$ cat config.mk
export PLATFORM = asap7
export DESIGN_NAME = selection_cursor_ctrl
export DESIGN_NICKNAME = d
export VERILOG_FILES = /design/src/rtl/selection_cursor_ctrl.sv
export SDC_FILE = /design/constraint.sdc
export NUM_CORES = 1
export LEC_CHECK = 0
export BUFFER_PORTS_ARGS = -buffer_cell BUFx2_ASAP7_75t_R
export CAP_MARGIN = 10
export CORE_UTILIZATION = 56
export CORNER = BC
export DETAILED_ROUTE_END_ITERATION = 8
export GPL_TIMING_DRIVEN = 1
export PLACE_DENSITY_LB_ADDON = 0.08
export REMOVE_ABC_BUFFERS = 1
export SLEW_MARGIN = 20
export SYNTH_ARGS = -nofsm -noshare
export SYNTH_HDL_FRONTEND = slang
export SYNTH_SLANG_ARGS = --single-unit
$ cat constraint.sdc
# times in ps, capacitances in fF
create_clock -name clk -period 340 [get_ports clk]
set_clock_uncertainty 15 [all_clocks]
set_input_delay 51 -clock clk [delete_from_list [all_inputs] [get_ports clk]]
set_output_delay 51 -clock clk [all_outputs]
set_load 5 [all_outputs]
$ cat src/rtl/selection_cursor_ctrl.sv
`default_nettype none
// ============================================================================
// Module      : selection_cursor_ctrl
// Description : Position controller for the 100x100 selection square drawn
//               over the 400x400 image. Five raw push-buttons are
//               synchronised and debounced. Their rising edges queue a
//               pending move, and the move is committed only at frame start
//               so the square never tears mid-frame. A confirm press reports
//               the committed tile index.
// Revision    : 1.0 - initial release
//
// Ports:
//   clk           system (pixel) clock
//   rst           asynchronous active-high reset
//   btn_up/down/left/right/confirm
//                 raw asynchronous buttons, active-high
//   frame_start   one-cycle pulse at the first cycle of vertical blanking
//   h_offset      square left edge in pixels (col*STEP)
//   v_offset      square top edge in pixels  (row*STEP)
//   sel_index     committed tile index (row*(MAX_COL+1)+col)
//   sel_valid     one-cycle pulse qualifying sel_index after a confirm
//   move_pending  high while a move waits for frame_start
//
// Build option:
//   CURSOR_WRAP_EN  when defined, moves past an edge wrap to the opposite
//                   edge. Otherwise they saturate at the edge.
// ============================================================================
module selection_cursor_ctrl #(
    parameter int STEP            = 100,
    parameter int GRID_W          = 400,
    parameter int GRID_H          = 400,
    parameter int DEBOUNCE_CYCLES = 500000
) (
    input  logic       clk,
    input  logic       rst,
    input  logic       btn_up,
    input  logic       btn_down,
    input  logic       btn_left,
    input  logic       btn_right,
    input  logic       btn_confirm,
    input  logic       frame_start,
    output logic [8:0] h_offset,
    output logic [8:0] v_offset,
    output logic [3:0] sel_index,
    output logic       sel_valid,
    output logic       move_pending
);

    localparam int c_MAX_COL = GRID_W / STEP - 1;
    localparam int c_MAX_ROW = GRID_H / STEP - 1;
    localparam int c_CNT_W   = (DEBOUNCE_CYCLES > 1) ? $clog2(DEBOUNCE_CYCLES) : 1;

    localparam logic [c_CNT_W-1:0] c_CNT_LAST = c_CNT_W'(DEBOUNCE_CYCLES - 1);
    localparam logic [8:0]         c_STEP     = 9'(STEP);
    localparam logic [8:0]         c_H_LAST   = 9'(c_MAX_COL * STEP);
    localparam logic [8:0]         c_V_LAST   = 9'(c_MAX_ROW * STEP);
    localparam logic [3:0]         c_COL_LAST = 4'(c_MAX_COL);
    localparam logic [3:0]         c_ROW_LAST = 4'(c_MAX_ROW);
    localparam logic [3:0]         c_COLS     = 4'(c_MAX_COL + 1);

    // Button slots in the raw/press vectors
    localparam int c_BTN_UP      = 0;
    localparam int c_BTN_DOWN    = 1;
    localparam int c_BTN_LEFT    = 2;
    localparam int c_BTN_RIGHT   = 3;
    localparam int c_BTN_CONFIRM = 4;

    // Pending direction encoding: none / +1 / -1
    localparam logic [1:0] c_DIR_NONE  = 2'b00;
    localparam logic [1:0] c_DIR_PLUS  = 2'b01;
    localparam logic [1:0] c_DIR_MINUS = 2'b11;

    localparam logic [0:0] c_ST_IDLE    = 1'b0;
    localparam logic [0:0] c_ST_PENDING = 1'b1;

    logic [4:0] w_btn_raw;
    logic [4:0] w_press;

    assign w_btn_raw = {btn_confirm, btn_right, btn_left, btn_down, btn_up};

    // ------------------------------------------------------------------------
    // Per-button synchroniser, debouncer and rising-edge detector
    // ------------------------------------------------------------------------
    generate
        for (genvar gi = 0; gi < 5; gi++) begin : g_btn
            logic               r_sync1;
            logic               r_sync2;
            logic               r_level;
            logic               r_level_d;
            logic [c_CNT_W-1:0] r_cnt;

            always_ff @(posedge clk or posedge rst) begin
                if (rst) begin
                    r_sync1   <= 1'b0;
                    r_sync2   <= 1'b0;
                    r_level   <= 1'b0;
                    r_level_d <= 1'b0;
                    r_cnt     <= '0;
                end else begin
                    r_sync1   <= w_btn_raw[gi];
                    r_sync2   <= r_sync1;
                    r_level_d <= r_level;
                    // Any cycle that agrees with the accepted level restarts
                    // the stability count, so a glitch never accumulates.
                    if (r_sync2 == r_level) begin
                        r_cnt <= '0;
                    end else if (r_cnt == c_CNT_LAST) begin
                        r_level <= ~r_level;
                        r_cnt   <= '0;
                    end else begin
                        r_cnt <= r_cnt + c_CNT_W'(1);
                    end
                end
            end

            // Press only; releases are ignored.
            assign w_press[gi] = r_level & ~r_level_d;
        end
    endgenerate

    // ------------------------------------------------------------------------
    // Move FSM and pending direction registers
    // ------------------------------------------------------------------------
    logic [0:0] r_state;
    logic [0:0] w_state_next;
    logic [1:0] r_dh;
    logic [1:0] r_dv;
    logic [1:0] w_dh_next;
    logic [1:0] w_dv_next;
    logic       w_apply;
    logic       w_move_press;

    assign w_apply      = (r_state == c_ST_PENDING) && frame_start;
    assign w_move_press = |w_press[c_BTN_RIGHT:c_BTN_UP];

    always_ff @(posedge clk or posedge rst) begin
        if (rst) begin
            r_state <= c_ST_IDLE;
            r_dh    <= c_DIR_NONE;
            r_dv    <= c_DIR_NONE;
        end else begin
            r_state <= w_state_next;
            r_dh    <= w_dh_next;
            r_dv    <= w_dv_next;
        end
    end

    always_comb begin
        w_state_next = r_state;
        // An applied move is consumed; a press arriving on the same cycle
        // becomes the next pending move instead of joining this one.
        w_dh_next    = w_apply ? c_DIR_NONE : r_dh;
        w_dv_next    = w_apply ? c_DIR_NONE : r_dv;

        // Opposing presses on one axis cancel and leave that axis untouched.
        if (w_press[c_BTN_LEFT] && !w_press[c_BTN_RIGHT]) begin
            w_dh_next = c_DIR_MINUS;
        end else if (w_press[c_BTN_RIGHT] && !w_press[c_BTN_LEFT]) begin
            w_dh_next = c_DIR_PLUS;
        end

        if (w_press[c_BTN_UP] && !w_press[c_BTN_DOWN]) begin
            w_dv_next = c_DIR_MINUS;
        end else if (w_press[c_BTN_DOWN] && !w_press[c_BTN_UP]) begin
            w_dv_next = c_DIR_PLUS;
        end

        case (r_state)
            c_ST_IDLE: begin
                if (w_move_press) begin
                    w_state_next = c_ST_PENDING;
                end
            end
            c_ST_PENDING: begin
                if (w_apply) begin
                    w_state_next = w_move_press ? c_ST_PENDING : c_ST_IDLE;
                end
            end
            default: w_state_next = c_ST_IDLE;
        endcase
    end

    // ------------------------------------------------------------------------
    // Position datapath: bounds are checked on col/row first, so the 9-bit
    // offsets only ever step by +/-STEP inside the image.
    // ------------------------------------------------------------------------
    logic [3:0] r_col;
    logic [3:0] r_row;
    logic [8:0] r_h;
    logic [8:0] r_v;
    logic [3:0] r_sel_index;
    logic [3:0] w_col_next;
    logic [3:0] w_row_next;
    logic [8:0] w_h_next;
    logic [8:0] w_v_next;
    logic [3:0] w_sel_next;

    always_comb begin
        w_col_next = r_col;
        w_row_next = r_row;
        w_h_next   = r_h;
        w_v_next   = r_v;

        if (r_dh == c_DIR_PLUS) begin
            if (r_col != c_COL_LAST) begin
                w_col_next = r_col + 4'd1;
                w_h_next   = r_h + c_STEP;
            end
`ifdef CURSOR_WRAP_EN
            else begin
                w_col_next = 4'd0;
                w_h_next   = 9'd0;
            end
`endif
        end else if (r_dh == c_DIR_MINUS) begin
            if (r_col != 4'd0) begin
                w_col_next = r_col - 4'd1;
                w_h_next   = r_h - c_STEP;
            end
`ifdef CURSOR_WRAP_EN
            else begin
                w_col_next = c_COL_LAST;
                w_h_next   = c_H_LAST;
            end
`endif
        end

        if (r_dv == c_DIR_PLUS) begin
            if (r_row != c_ROW_LAST) begin
                w_row_next = r_row + 4'd1;
                w_v_next   = r_v + c_STEP;
            end
`ifdef CURSOR_WRAP_EN
            else begin
                w_row_next = 4'd0;
                w_v_next   = 9'd0;
            end
`endif
        end else if (r_dv == c_DIR_MINUS) begin
            if (r_row != 4'd0) begin
                w_row_next = r_row - 4'd1;
                w_v_next   = r_v - c_STEP;
            end
`ifdef CURSOR_WRAP_EN
            else begin
                w_row_next = c_ROW_LAST;
                w_v_next   = c_V_LAST;
            end
`endif
        end

        w_sel_next = w_row_next * c_COLS + w_col_next;
    end

    always_ff @(posedge clk or posedge rst) begin
        if (rst) begin
            r_col       <= 4'd0;
            r_row       <= 4'd0;
            r_h         <= 9'd0;
            r_v         <= 9'd0;
            r_sel_index <= 4'd0;
        end else if (w_apply) begin
            r_col       <= w_col_next;
            r_row       <= w_row_next;
            r_h         <= w_h_next;
            r_v         <= w_v_next;
            r_sel_index <= w_sel_next;
        end
    end

    // ------------------------------------------------------------------------
    // Confirm reporting. A confirm landing on an applying frame_start is held
    // back one cycle so it reports the index after the move.
    // ------------------------------------------------------------------------
    logic r_sel_valid;
    logic r_confirm_defer;

    always_ff @(posedge clk or posedge rst) begin
        if (rst) begin
            r_sel_valid     <= 1'b0;
            r_confirm_defer <= 1'b0;
        end else begin
            r_sel_valid     <= (w_press[c_BTN_CONFIRM] && !w_apply) || r_confirm_defer;
            r_confirm_defer <= w_press[c_BTN_CONFIRM] && w_apply;
        end
    end

    assign h_offset     = r_h;
    assign v_offset     = r_v;
    assign sel_index    = r_sel_index;
    assign sel_valid    = r_sel_valid;
    assign move_pending = (r_state == c_ST_PENDING);

endmodule
`default_nettype wire

---- Word level (Yosys, flattened, before mapping) ----
Index checks and enable logic that the tools add are counted.
storage, ports and cells
  flip-flop bits (word level) ............. 152
  latch bits .............................. 0
  RAM bits ................................ 0
  ROM bits ................................ 0
  input port bits ......................... 8
  output and inout bits ................... 24
  logic and storage cells ................. 152
  memories kept ........................... 0
cells by class
  add/sub/neg operators ................... 14
  multiply operators ...................... 0
  div/mod/pow operators ................... 0
  magnitude comparators ................... 0
  equality and inequality tests ........... 18
  shift operators ......................... 0
  muxes and demuxes ....................... 34
  bitwise logic cells ..................... 21
  reduce and logical (&&, ||, !) cells .... 29
operators with widths
  operator                                                number
  2-to-1 mux 19 bit                                       10
  adder 19 x 1 -> 19 bit (second input constant)          5
  equality test 19 bit (second input constant)            5
  2-to-1 mux 9 bit                                        8
  2-to-1 mux 4 bit                                        8
  adder 9 x 7 -> 9 bit (second input constant)            2
  subtractor 9 x 7 -> 9 bit (second input constant)       2
  inverter 1 bit                                          16
  2-to-1 mux 2 bit                                        5
  AND reduction 2 bit                                     5
  adder 4 x 1 -> 4 bit (second input constant)            2
  inequality test 4 x 2 -> 1 bit (second input constant)  2
  AND reduction 4 bit                                     2
  nonzero test 2 bit                                      4
  nonzero test 4 bit                                      2
  subtractor 4 x 1 -> 4 bit (second input constant)       2
  logical AND 1 bit                                       7
  nonzero test 3 bit                                      2
  AND 1 bit                                               5
  equality test 1 bit                                     5
  zero test 1 bit                                         5
  adder 4 bit                                             1
  equality test 2 x 1 -> 1 bit (second input constant)    2
  equality test 2 bit (second input constant)             2
  5 further kinds                                         7

---- Depth between registers and ports, before layout ----
Gate-level depths: netlist of the first run.
  depth after elaboration ................. 6
  gate-level depth with buffers ........... 9
  gate-level depth less buffers ........... 9

---- Worst setup path before layout of the first run ----
Ideal clock, no wire load.
  path type ............................... reg-to-reg
  from .................................... register g_btn[0].r_cnt[0]
  to ...................................... register g_btn[0].r_cnt[18]
  library setup time ...................... 14.7 ps
  data arrival time ....................... 253.4 ps
  data required time ...................... 310.3 ps
  path slack .............................. 57.0 ps
  stages on the path, launching flop included .. 8
  path buffers ............................ 1
  period minus slack after synthesis ...... 283.0 ps
  cells stage by stage .................... DFFASRHQNx1 > OR5x1 > OR5x1 > BUFx3 > OR4x1 > OR4x1 > XOR2x2 > AND2x2
on the way
  cells in the longest elaborated chain, start to end .. 3
  elaborated cells between the ends (all ways) .. 4
  those cells by class .................... 1 x add/sub; 1 x eq/ne; 2 x mux
RTL lines
  element                                                                RTL line  source
  start: declaration                                                     90        logic [c_CNT_W-1:0] r_cnt;
  start signal: assignment                                               111       r_cnt <= r_cnt + c_CNT_W'(1);
  adder 19 x 1 -> 19 bit / equality test 19 bit (equally long branches)  111, 107
  2-to-1 mux 19 bit *                                                    107       end else if (r_cnt == c_CNT_LAST) begin
  2-to-1 mux 19 bit *                                                    105       if (r_sync2 == r_level) begin
Every way passes the cells marked *; elsewhere a longest branch is shown, timed or not.
A chain may end at the register's enable or synchronous reset.

---- Worst setup path after layout of the first run ----
  from .................................... register g_btn[2].r_cnt[0]
  to ...................................... register g_btn[2].r_cnt[18]
on the way
  cells in the longest elaborated chain, start to end .. 3
  elaborated cells between the ends (all ways) .. 4
  those cells by class .................... 1 x add/sub; 1 x eq/ne; 2 x mux
RTL lines
  element                                                                RTL line
  start: declaration                                                     90
  start signal: assignment                                               111
  adder 19 x 1 -> 19 bit / equality test 19 bit (equally long branches)  111, 107
  2-to-1 mux 19 bit *                                                    107
  2-to-1 mux 19 bit *                                                    105
Marked as above.

==> impl_summary.md, run 1 <==
Outcome
The flow ran to the end, but the final reports show violations. The final reports fail on negative hold slack.

CTS
Clock tree synthesis selected as its root buffer the cell BUFx4. The total clock sinks is 146. The number of buffers created by CTS is 17. TritonCTS built the clock tree. The maximum clock path buffer count is 2. The number of post-CTS setup repair buffers is 0. The clock edge transition at the registers on the reported setup and hold paths is 14 ps. The clock tree synthesis step divided the H-tree into 4 levels. The clock latency on the worst-skew pair is 63 ps.

Setup path
The timing endpoint of the critical path is g_btn[2].r_cnt[18]. The cell type group with the largest total delay on the critical path is simple AND/OR/NAND/NOR gates. STA classifies the critical path startpoint as a register.

The category of the critical setup timing path is register to register. The critical path contains buffers and inverters numbering 0 combined. The critical path goes through OR5x1 > OR5x1 > OR5x1 > OR3x1 > XOR2x2 > AND2x2.

The arrival time at the worst endpoint is about 330 ps. Along the worst path, the maximum fanout reaches 7. The capture instance of the worst register-to-register path is g_btn[2].r_cnt[18]. The most numerous cell on the critical path is OR5x1.

The critical path crosses 6 cells after its start point. For this run, the slowest stage of the critical path takes 54 ps. The slowest stage of the critical path belongs to the cell DFFASRHQNx1.

In this run the critical register-to-register path is launched from g_btn[2].r_cnt[0]. The number of cells on the worst reg-to-reg path is 6. The worst setup path is captured at a register. For the worst setup path, the data required time is between 300 and 400 ps. Tracing the worst setup path back leads to its startpoint at g_btn[2].r_cnt[0]. Across all register-to-register paths, the minimum setup slack is 47 ps.

Run
The max-cap check violation count is 0.

Floorplan
In this run the vertical extent of the chip is approximately 16 µm. The floorplan step set the die width to 15.7 µm. The total I/O pin count is 32.

The core box area is 185 µm². The effective utilization at floorplan is 0.571. The area of the die is 248 µm².

The count of standard-cell rows is 50.

Final layout
In the final layout, the share of cells above drive strength 1 is 0.244. The growth of design area from synthesis to finish is 16.5%. Summing all multi-input logic gate instances after layout gives 45.8 µm². The filler cell count is 1003.

0 antenna diodes ended up in the layout. After the last flow step, the layout net total stands at around 900. The sequential cell area is approximately 55 µm².

Global route
The number of global-route vias before repair is a little over 6k. The first global-routing pass estimated 2.75 mm of wire. Global routing finished with a remaining overflow of 0. Across every metal layer, demand over resource in global routing totals 0.0825. The pin count of the biggest net entering global routing is between 50 and 60.

Drt
The post-detailed-route wirelength per cell is between 1.5 and 2 µm. Summed over all layers, the routed wires come to 1.63 mm. The detail route stage leaves a number of antenna-violating nets equal to 0.

The count of vias placed by the detailed router is 6792. After detailed routing, the number of remaining DRC violations is 0. The first TritonRoute pass finished after 4 iterations. The number of violations reported at the end of detailed-routing iteration 0 is 154. After detailed routing, the number of vias per cell comes to 6.80.

Placed design
The number of port buffers is 27. The placed wire-length estimate after detailed placement is 1.13 mm. The final weighted congestion in routability-driven placement is about 0.55.

Synth
After synthesis, the mean cell area works out to 0.153 µm². In the synthesized netlist the async set-or-reset flop fraction comes to 1.00. The netlist uses 30 different library cells.

In this run, synthesis produced a sequential element count of 146. The largest total area in the synthesized netlist belongs to DFFASRHQNx1. Summing every instance area after synthesis gives 106 µm². By count the netlist is led by DFFASRHQNx1 (146), NAND2x1 (78), AND3x1 (77). The synthesized netlist cell count is 691. Ranked by total cell area, the synthesized netlist is headed by DFFASRHQNx1 (52%), NAND2x1 (6.4%), AND3x1 (6.4%). In the synthesized netlist the dominant register cell turns out to be DFFASRHQNx1. The share of the synthesized area in the top cell type is 0.523. For this run, the number of Yosys warnings is 1.

Of the synthesized area, sequential elements account for 0.523. The most used standard cell by instance count after synthesis is DFFASRHQNx1.

STA
The worst path in the final design needs a cycle of 293 ps, including I/O delays and setup. The sum of negative setup slack is 0 ps. The final count of pins violating max slew is 0. The worst pin sits at a relative slew slack of 0.579. Derived from the worst setup path, the maximum achievable clock frequency is between 3000 and 4000 MHz. The ratio of final minimum period to clock period is 0.863.

The worst-case hold slack is -2.43 ps. The final count of negative-setup-slack endpoints is 0. The final-report hold violation count is 1. At the pin with the least slew margin, the transition time is 135 ps. Setup repair after global routing left no endpoint under its margin.

Power and ir drop
The share of total power dissipated in the clock network is 0.577. The part of the total power dissipated in combinational logic is 0.060. The share of total power dissipated in sequential elements is 0.363. Dividing total power by cell area gives a power density of slightly above 9000 nW/µm². For this design the total switching power over the nets is 0.000336 W. The proportion of total power due to net switching is 0.301. The worst voltage drop across the vdd grid is 3830 µV. The internal power of the cells totals roughly 0.0008 W. The static leakage power is 59.9 nW.

Worst hold path
The type of the worst min-delay path is primary input to async pin.
==> placed cells by master (no fill, tap or decap), types with 15 or more instances in the layout <==
cell type,netlist,routed
AND2x2,37,37
AND3x1,77,77
AND4x1,15,15
AO21x1,19,19
BUFx10,0,16
BUFx2,18,43
DFFASRHQNx1,146,146
INVx1,72,71
NAND2x1,78,78
OAI21x1,23,23
OR2x2,31,31
OR3x1,41,41
OR4x1,17,17
OR5x1,16,16
TIEHIx1,1,146
XNOR2x2,21,21
XOR2x2,21,21
==> layer usage <==
layer	global-route usage	routed length, µm	share of wire
M2	0.191	626	0.38
M7	0	0	0
M6	0	0	0
M3	0.172	860	0.53
M5	0.0169	20	0.012
M4	0.0236	123	0.075
==> through the flow <==
stage / setup WS [ps] / instance area, µm² / cells / util / total power [W]
CTS: 48.6 / 123 / 999 / 0.666 / 0.00112
floorplan: 0.882 / 111 / 820 / - / 0.000469
global placement: 57.6 / 116 / 952 / 0.628 / 0.000477
global route: 42.7 / 123 / 999 / 0.666 / 0.00115
finish: 46.6 / 123 / 999 / 0.666 / 0.00112
detailed placement: 52.1 / 116 / 952 / 0.628 / 0.000478
==> worst register-to-register path, stage delays in order, from the launching register on <==
cell and delay, ps:
DFFASRHQNx1 54, OR5x1 44, OR5x1 50, OR5x1 46
OR3x1 28, XOR2x2 26, AND2x2 14
==> cell type report <==
cell class	count	area share
sequential	146	0.449
tap	100	0.0237
clock inverter	11	0.0138
timing repair buffer	47	0.0289
multi-input combinational	452	0.372
clock buffer	21	0.0336
tie	150	0.0532
inverter	72	0.0258
==> cell families after synthesis <==
| kind of cell | after synthesis | synth area share |
|---|---|---|
| flops | 146 | 0.523 |
| other cells | 2 | 0.000827 |
| xor+xnor | 42 | 0.0637 |
| buf+inv | 91 | 0.0430 |
| simple gates | 324 | 0.277 |
| fa+ha+maj | 4 | 0.00634 |
| compound gates | 82 | 0.0860 |
==> sequential cells by signal, indices dropped and copies added (netlist names) <==
| signal | cells |
|---|---|
| g_btn.r_sync1 | 5 |
| v_offset | 7 |
| h_offset | 7 |
| r_confirm_defer | 1 |
| move_pending | 1 |
| g_btn.r_level | 5 |
| g_btn.r_sync2 | 5 |
| g_btn.r_level_d | 5 |
| r_col | 4 |
| r_dh | 2 |
| sel_valid | 1 |
| r_dv | 2 |
| g_btn.r_cnt | 95 |
| r_row | 4 |
| sel_index | 2 |
==> power groups by stage <==
| stage | Sequential, W | Clock, W | Combinational, W |
|---|---|---|---|
| final | 0.000406 | 0.000645 | 0.0000670 |
| after detailed placement | 0.000415 | 0 | 0.0000628 |
| after floorplan | 0.000416 | 0 | 0.0000528 |
| after CTS | 0.000406 | 0.000652 | 0.0000667 |
| after global routing | 0.000406 | 0.000672 | 0.0000716 |
| after global placement | 0.000415 | 0 | 0.0000621 |
==> how the worst min path moves through the flow <==
| stage | start | endpoint | slack (ps) | cells after the start |
|---|---|---|---|---|
| global placement | g_btn[2].r_sync1 | g_btn[2].r_sync2 | 16 | 1 |
| finish | rst | g_btn[4].r_cnt[15] | -2 | 2 |
| floorplan | g_btn[0].r_sync1 | g_btn[0].r_sync2 | 16 | 1 |
| detailed placement | g_btn[2].r_sync1 | g_btn[2].r_sync2 | 16 | 1 |
| CTS | rst | g_btn[4].r_cnt[17] | 0.9 | 2 |
| global route | rst | g_btn[4].r_cnt[15] | 2 | 2 |
==> what timing repair did <==
action	CTS	global route
hold endpoints to repair	5	0
hold buffers	15	0
resized for setup	0	0
Power figures use the tool's default switching activity.
==> run 2: changes to the inputs <==
- CORE_ASPECT_RATIO: unset -> 1.75
==> impl_summary.md, run 2 (same netlist as run 1, synthesis figures left out) <==
Outcome
Run status: finished clean (was complete, but fails checks).

Setup path
The required time at the worst-slack endpoint is 372 ps (was 373 ps). The library cell contributing the largest single delay on the critical path is DFFASRHQNx1 (unchanged). The capturing element type of the critical path is a register (unchanged). The critical path's largest stage delay is 54 ps (about the same). The sum of buffers and inverters on the critical path is 0 (unchanged). The cell type group with the largest total delay on the critical path is simple AND/OR/NAND/NOR gates (unchanged).

The critical-path maximum fanout was 7 (unchanged). The minimum setup slack among reg-to-reg paths came to 45 ps (was 47 ps). The arrival time at the worst endpoint was 327 ps (was 326 ps). The sort of element at the start of the critical path is a register (unchanged). The category of the critical setup timing path is register to register (unchanged). Ordered cell list for the critical path: OR5x1 > OR5x1 > OR5x1 > OR3x1 > XOR2x2 > AND2x2 (unchanged).

The most numerous cell on the critical path is OR5x1 (unchanged).

Drt
The mean number of vias per cell was 6.47 (was 6.80). The remaining antenna violation count after routing came to 0 (unchanged). The post-detailed-route wirelength per cell is 1.63 µm (about the same). The number of remaining DRC errors was 0 (unchanged). The number of detailed-routing iterations run before antenna repair came to 4 (unchanged). The number of violations reported at the end of detailed-routing iteration 0 is 146 (was 154). The aggregate routed wire length came to 1.69 mm (was 1.63 mm). The count of vias placed by the detailed router was 6680 (was 6792).

Power and ir drop
The share of power burned in registers came to 0.371 (was 0.363). The clock network power share is 0.567 (was 0.577). The proportion of total power due to net switching was 0.292 (was 0.301). The total power density per cell area is 8860 nW/µm² (was 9070 nW/µm²).

The static leakage power is 59.5 nW (was 59.9 nW). The total internal power came to 0.000774 W (was 0.000781 W). The total power draw is 0.00109 W (was 0.00112 W). The part of the total power dissipated in combinational logic came to 0.061 (was 0.060). The worst voltage drop across the vdd grid is 3570 µV (was 3830 µV). The net switching component of the power came to 0.000320 W (was 0.000336 W).

Global route
The global-route usage over all layers is 0.0877 (was 0.0825). The M2 demand-to-capacity share in global routing is 0.176 (was 0.191). The number of global-route vias before repair was 6558 (was 6183).

The M4 layer usage reported by global route came to 0.0196 (was 0.0236). The peak-usage layer in the global routing report is M3 (was M2). The pin count of the biggest net entering global routing is 54 (was 57).

The M3 usage was 0.203 (was 0.172). The global-route wire length before repair is 2.92 mm (was 2.75 mm). The total congestion overflow was 0 (unchanged).

STA
Setup repair after global routing missed its margin: false (unchanged). The sum of negative setup slack is 0 ps (unchanged). The achievable frequency is 3390 MHz (was 3410 MHz).

The actual transition at the worst max-transition pin is 132 ps (was 135 ps). The ratio of final minimum period to clock period is 0.868 (was 0.863). The final count of negative-setup-slack endpoints is 0 (unchanged).

The post-route minimum period is 295 ps (was 293 ps). The final worst setup slack came to 44.9 ps (was 46.6 ps). The worst-case headroom to the max-slew limit came to 0.588 (was 0.579). The final-report hold violation count is 0 (was 1). The final count of pins violating max slew is 0 (unchanged).

CTS
The maximum clock path buffer count is 2 (unchanged). The clock latency on the worst-skew pair is 64 ps (was 63 ps). The maximum level of the CTS H-tree is 4 (unchanged). The number of buffers created by CTS was 17 (unchanged).

The number of post-CTS setup repair buffers was 0 (unchanged). The number of gates resized after CTS is 0 (unchanged). The total clock sinks came to 146 (unchanged). The hold buffer count at CTS was 16 (was 15). The clock edge transition at the registers on the reported setup and hold paths is 12 ps (was 14 ps). The CTS root buffer is BUFx4 (unchanged).

The clock tree from TritonCTS is done (unchanged).

Worst hold path
The type of the worst min-delay path is primary input to async pin (unchanged).

Final layout
The largest register by flop count is g_btn.r_cnt (unchanged). The growth of design area from synthesis to finish is 16.6% (was 16.5%). Most frequent cells in the layout: DFFASRHQNx1 (146), TIEHIx1 (146), NAND2x1 (78) (unchanged). The flip-flop count of the largest register, all copies and words added is 95 (unchanged). The net count of the finished layout is 896 (unchanged). The share of cells above drive strength 1 was 0.244 (unchanged). The number of diodes added for antenna fixing is 0 (unchanged).

The utilization of the core after routing is 0.661 (was 0.666).

Placed design
The placed wire-length estimate after detailed placement is 1.25 mm (was 1.13 mm). The number of port buffers is 27 (unchanged). The worst-case setup slack after placement came to 51.1 ps (was 52.1 ps). The final weighted congestion in routability-driven placement is 0.542 (was 0.551).

Floorplan
The core box area is 187 µm² (was 185 µm²). The count of standard-cell rows came to 67 (was 50). The die extent in x came to 12.4 µm (was 15.7 µm). The effective utilization at floorplan is 0.567 (was 0.571).

The total I/O pin count was 32 (unchanged). The area of the die was 250 µm² (was 248 µm²). The die height is 20.2 µm (was 15.7 µm).

Run
The max-cap check violation count is 0 (unchanged).
==> run 2: cell count changes in the layout (fill, tap and decap cells not counted) <==
cell / change
BUFx12: -1
BUFx2: +2
BUFx3: -1
BUFx8: +1
CKINVDCx5p33: -3
INVx3: +3
INVx4: -1
==> run 2: cell type report <==
| cell class | instances | area (µm²) |
|---|---|---|
| Tap cell | 134 | 3.91 |
| Inverter | 72 | 3.18 |
| Clock inverter | 10 | 0.875 |
| Sequential cell | 146 | 55.3 |
| Timing Repair Buffer | 47 | 3.54 |
| Multi-Input combinational cell | 452 | 45.8 |
| Clock buffer | 22 | 4.16 |
| Tie cell | 150 | 6.56 |
| Fill cell | 933 | 63.2 |
==> run 2: path summary, 6_finish.rpt <==
path / from / to / cells after the start
min in group clk: frame_start / sel_valid / 3
hold / removal: rst / g_btn[2].r_cnt[9] / 3
setup / recovery: g_btn[2].r_cnt[0] / g_btn[2].r_cnt[18] / 6
setup reg to reg: g_btn[2].r_cnt[0] / g_btn[2].r_cnt[18] / 6
hold reg to reg: g_btn[4].r_sync1 / g_btn[4].r_sync2 / 1
max in group asynchronous: rst / g_btn[4].r_cnt[5] / 4
==> run 2: metrics by stage <==
| step | hold slack, ps | instance area [µm²] | cells |
|---|---|---|---|
| after global placement | 15.9 | 117 | 985 |
| after floorplan | 15.8 | 111 | 820 |
| final | 2.53 | 123 | 1033 |
| after CTS | 4.11 | 123 | 1033 |
| after detailed placement | 16.2 | 117 | 985 |
| after global routing | 5.44 | 123 | 1033 |
==> run 2: routing by layer <==
metal / vias up / share of wire / wire length, µm
M2: 3804 / 0.33 / 557
M6: 0 / 0 / 0
M7: - / 0 / 0
M5: 0 / 0.018 / 31
M3: 272 / 0.59 / 995
M1: 2571 / - / -
M4: 33 / 0.061 / 103
==> run 2: tightest hold or removal path, stage by stage <==
cell and delay [ps]:
BUFx2 10, BUFx2 13, INVx3 35
==> run 2: power groups by stage <==
stage,clock (W),sequential [W],combinational [W]
3_3_place_gp,0,0.000415,0.0000617
6_report,0.000620,0.000406,0.0000672
5_1_grt,0.000647,0.000406,0.0000718
2_1_floorplan,0,0.000416,0.0000528
3_5_place_dp,0,0.000415,0.0000626
4_1_cts,0.000628,0.000406,0.0000667
==> run 3: changes to the inputs <==
- ABC_AREA: unset -> 1
==> impl_summary.md, run 3 <==
Power and ir drop
The total power density per cell area is 8040 nW/µm² (was 8860 nW/µm²). The worst voltage drop across the vdd grid is 6260 µV (was 3570 µV). The total power draw was 0.00114 W (was 0.00109 W).

The static leakage power is 69.8 nW (was 59.5 nW).

STA
The ratio of final minimum period to clock period was 0.719 (was 0.868). The actual transition at the worst max-transition pin is 143 ps (was 132 ps). The final-report hold violation count is 0 (unchanged). The worst-case headroom to the max-slew limit is 0.554 (was 0.588). The post-route minimum period came to 244 ps (was 295 ps). The achievable frequency is 4090 MHz (was 3390 MHz). The sum of negative setup slack is 0 ps (unchanged).

The final count of negative-setup-slack endpoints was 0 (unchanged). The final count of pins violating max slew came to 0 (unchanged). Setup repair after global routing missed its margin: false (unchanged).

Setup path
The launching point of the worst reg2reg path is r_dv[0] (was g_btn[2].r_cnt[0]). The critical-path maximum fanout came to 14 (was 7). The sum of buffers and inverters on the critical path came to 2 (was 0). The arrival time at the worst endpoint is 287 ps (was 327 ps). The capture instance of the worst register-to-register path is v_offset[6] (was g_btn[2].r_cnt[18]). The capturing element type of the critical path is a register (unchanged).

The library cell contributing the largest single delay on the critical path is DFFASRHQNx1 (unchanged). Ordered cell list for the critical path: INVx4 > NAND2x2 > AOI21x1 > AO21x2 > NAND3x2 > INVx1 > AO21x1 (was OR5x1 > OR5x1 > OR5x1 > OR3x1 > XOR2x2 > AND2x2). The critical path's largest stage delay is 58 ps (was 54 ps). The sort of element at the start of the critical path was a register (unchanged).

The cell type group with the largest total delay on the critical path is compound AO/OA/AOI/OAI gates (was simple AND/OR/NAND/NOR gates). The category of the critical setup timing path is register to register (unchanged). The minimum setup slack among reg-to-reg paths came to 96 ps (was 45 ps). The required time at the worst-slack endpoint came to 383 ps (was 372 ps). The worst reg-to-reg path cell count is 7 (was 6).

Floorplan
The core box area is 218 µm² (was 187 µm²). The total I/O pin count is 32 (unchanged). The count of standard-cell rows came to 72 (was 67). The die height is 21.7 µm (was 20.2 µm). The area of the die is 289 µm² (was 250 µm²).

The effective utilization at floorplan is 0.571 (was 0.567). The die extent in x is 13.3 µm (was 12.4 µm).

Global route
The pin count of the biggest net entering global routing is 63 (was 54). The number of global-route vias before repair came to 7556 (was 6558). The global-route wire length before repair is 3.39 mm (was 2.92 mm). The global-route usage over all layers was 0.0885 (was 0.0877). The total congestion overflow is 0 (unchanged).

Synth
Leading post-synthesis cells by cell area: DFFASRHQNx1 (44%), NOR2x1 (7.3%), NAND2x1 (5.8%) (was DFFASRHQNx1 (52%), NAND2x1 (6.4%), AND3x1 (6.4%)). The synthesized netlist cell count is 905 (was 691). The share of the yosys chip area belonging to registers came to 0.444 (was 0.523). The dominant register cell in the synthesized netlist was DFFASRHQNx1 (unchanged).

The proportion of register bits with asynchronous set or reset after synthesis is 1.00 (unchanged). The synthesized area is 125 µm² (was 106 µm²). The flop and latch count out of synthesis came to 146 (unchanged).

The cell taking the most area after synthesis is DFFASRHQNx1 (unchanged). The distinct cell type count after synthesis was 41 (was 30). Commonest cells in the synthesized netlist: DFFASRHQNx1 (146), INVx1 (144), NOR2x1 (104) (was DFFASRHQNx1 (146), NAND2x1 (78), AND3x1 (77)). The share of the synthesized area in the top cell type is 0.444 (was 0.523). The most used standard cell by instance count after synthesis is DFFASRHQNx1 (unchanged). The number of warning messages in the yosys log was 1 (unchanged). The synthesized area divided by synthesized cell count came to 0.138 µm² (was 0.153 µm²).

Final layout
The net count of the finished layout was 1114 (was 896). The number of diodes added for antenna fixing came to 0 (unchanged). The largest register by flop count is g_btn.r_cnt (unchanged). The growth of design area from synthesis to finish is 14.1% (was 16.6%). Most frequent cells in the layout: DFFASRHQNx1 (146), TIEHIx1 (146), INVx1 (143) (was DFFASRHQNx1 (146), TIEHIx1 (146), NAND2x1 (78)). The flip-flop count of the largest register, all copies and words added is 95 (unchanged). The share of cells above drive strength 1 is 0.210 (was 0.244). The number of cells in the finished layout apart from fillers is 1261 (was 1033).

The filler cell count was 1237 (was 933).

Placed design
The number of port buffers is 27 (unchanged). The placed wire-length estimate after detailed placement came to 1.50 mm (was 1.25 mm). The number of placed instances, taps included is 1213 (was 985). The final weighted congestion in routability-driven placement is 0.544 (was 0.542).

Drt
The mean number of vias per cell is 6.27 (was 6.47). The sum of M3 wire segment lengths after detailed routing is 1.18 mm (was 995 µm). The remaining antenna violation count after routing is 0 (unchanged). The top layer used by detailed routing is M5 (unchanged). The number of detailed-routing iterations run before antenna repair is 3 (was 4). The post-detailed-route wirelength per cell was 1.59 µm (was 1.63 µm). The aggregate routed wire length is 2.01 mm (was 1.69 mm). The M4 wire length is 111 µm (was 103 µm). The post-route M2 wirelength is 689 µm (was 557 µm). The number of remaining DRC errors is 0 (unchanged). The count of vias placed by the detailed router was 7902 (was 6680). The number of violations reported at the end of detailed-routing iteration 0 came to 93 (was 146).

CTS
The number of post-CTS setup repair buffers came to 0 (unchanged). The clock edge transition at the registers on the reported setup and hold paths is 13 ps (was 12 ps). The maximum level of the CTS H-tree was 4 (unchanged). The maximum clock path buffer count is 2 (unchanged). The number of buffers created by CTS is 17 (unchanged).

The total clock sinks is 146 (unchanged). The CTS root buffer was BUFx4 (unchanged). The clock tree from TritonCTS is done (unchanged). The clock latency on the worst-skew pair came to 69 ps (was 64 ps).

Run
The max-cap check violation count was 0 (unchanged).

Outcome
Run status: finished clean (unchanged).

Worst hold path
The type of the worst min-delay path is primary input to async pin (unchanged).
-- run 3: cell types whose count changed after synthesis, moves of 19 or more --
| cell | before | now |
|---|---|---|
| INVx1 | 72 | 144 |
| AOI21x1 | 7 | 35 |
| OA21x2 | 13 | 32 |
| AO21x1 | 19 | 59 |
| OR3x1 | 41 | 5 |
| OR2x2 | 31 | 5 |
| NOR2x1 | 10 | 104 |
-- run 3: repair_timing --
| item | in CTS | in global routing |
|---|---|---|
| hold buffers | 16 | 0 |
| endpoints found under the hold margin | 6 | 0 |
| resized for setup | 0 | 0 |
-- run 3: how the worst max path moves through the flow --
stage / cells after the start / slack, ps / endpoint / startpoint
2_1_floorplan: 1 / 0.9 / g_btn[0].r_cnt[0] / rst
3_3_place_gp: 6 / 96 / h_offset[8] / r_col[2]
3_5_place_dp: 6 / 94 / h_offset[8] / r_col[2]
4_1_cts: 6 / 92 / h_offset[8] / r_col[2]
5_1_grt: 6 / 86 / h_offset[8] / r_dh[0]
6_report: 7 / 96 / v_offset[6] / r_dv[0]
-- run 3: cell families (layout without fill, tap and decap cells) --
| family | Yosys count | in the layout | synth area share |
|---|---|---|---|
| AOI/OAI and AO/OA | 170 | 170 | 0.142 |
| xor gates and xnor gates | 35 | 35 | 0.0453 |
| adders and majority gates | 2 | 2 | 0.00328 |
| buffers and inverters | 169 | 233 | 0.0701 |
| DFF | 146 | 146 | 0.444 |
| other | 2 | 150 | 0.000702 |
| and+or+nand+nor | 381 | 381 | 0.294 |
-- run 3: layer usage --
layer | track usage | up-vias
M7 | 0 | -
M6 | 0 | 0
M5 | 0.0218 | 0
M3 | 0.209 | 266
M2 | 0.171 | 4466
M1 | - | 3141
M4 | 0.0244 | 29
-- run 3: per-stage QoR --
| stage | worst slack [ps] | hold WS [ps] | utilization | area (µm²) |
|---|---|---|---|---|
| finish | 95.7 | 0.319 | 0.651 | 142 |
| global route | 86.0 | 2.01 | 0.651 | 142 |
| CTS | 92.0 | 1.89 | 0.651 | 142 |
| detailed placement | 94.3 | 16.4 | 0.623 | 136 |
| global placement | 96.3 | 16.2 | 0.623 | 136 |
| floorplan | 0.882 | 15.8 | - | 129 |
-- run 3: final cells by class --
class                   instances  area [µm²]  area share
clock buffers                  21        4.14      0.0291
clock inverters                11       0.919     0.00646
inverters                     155        7.10      0.0499
multi-input cells             588        60.5       0.425
flip-flops and latches        146        55.3       0.389
well taps                     144        4.20      0.0295
tie cells                     150        6.56      0.0461
repair buffers                 46        3.51      0.0247
-- run 3: where the power goes --
part / total [W] / internal [W] / leakage, nW / switching, W
Clock: 0.000630 / 0.000362 / 4.60 / 0.000268
Sequential: 0.000408 / 0.000395 / 15.1 / 0.0000129
Combinational: 0.000106 / 0.0000315 / 50.1 / 0.0000741
Total: 0.00114 / 0.000788 / 69.8 / 0.000355
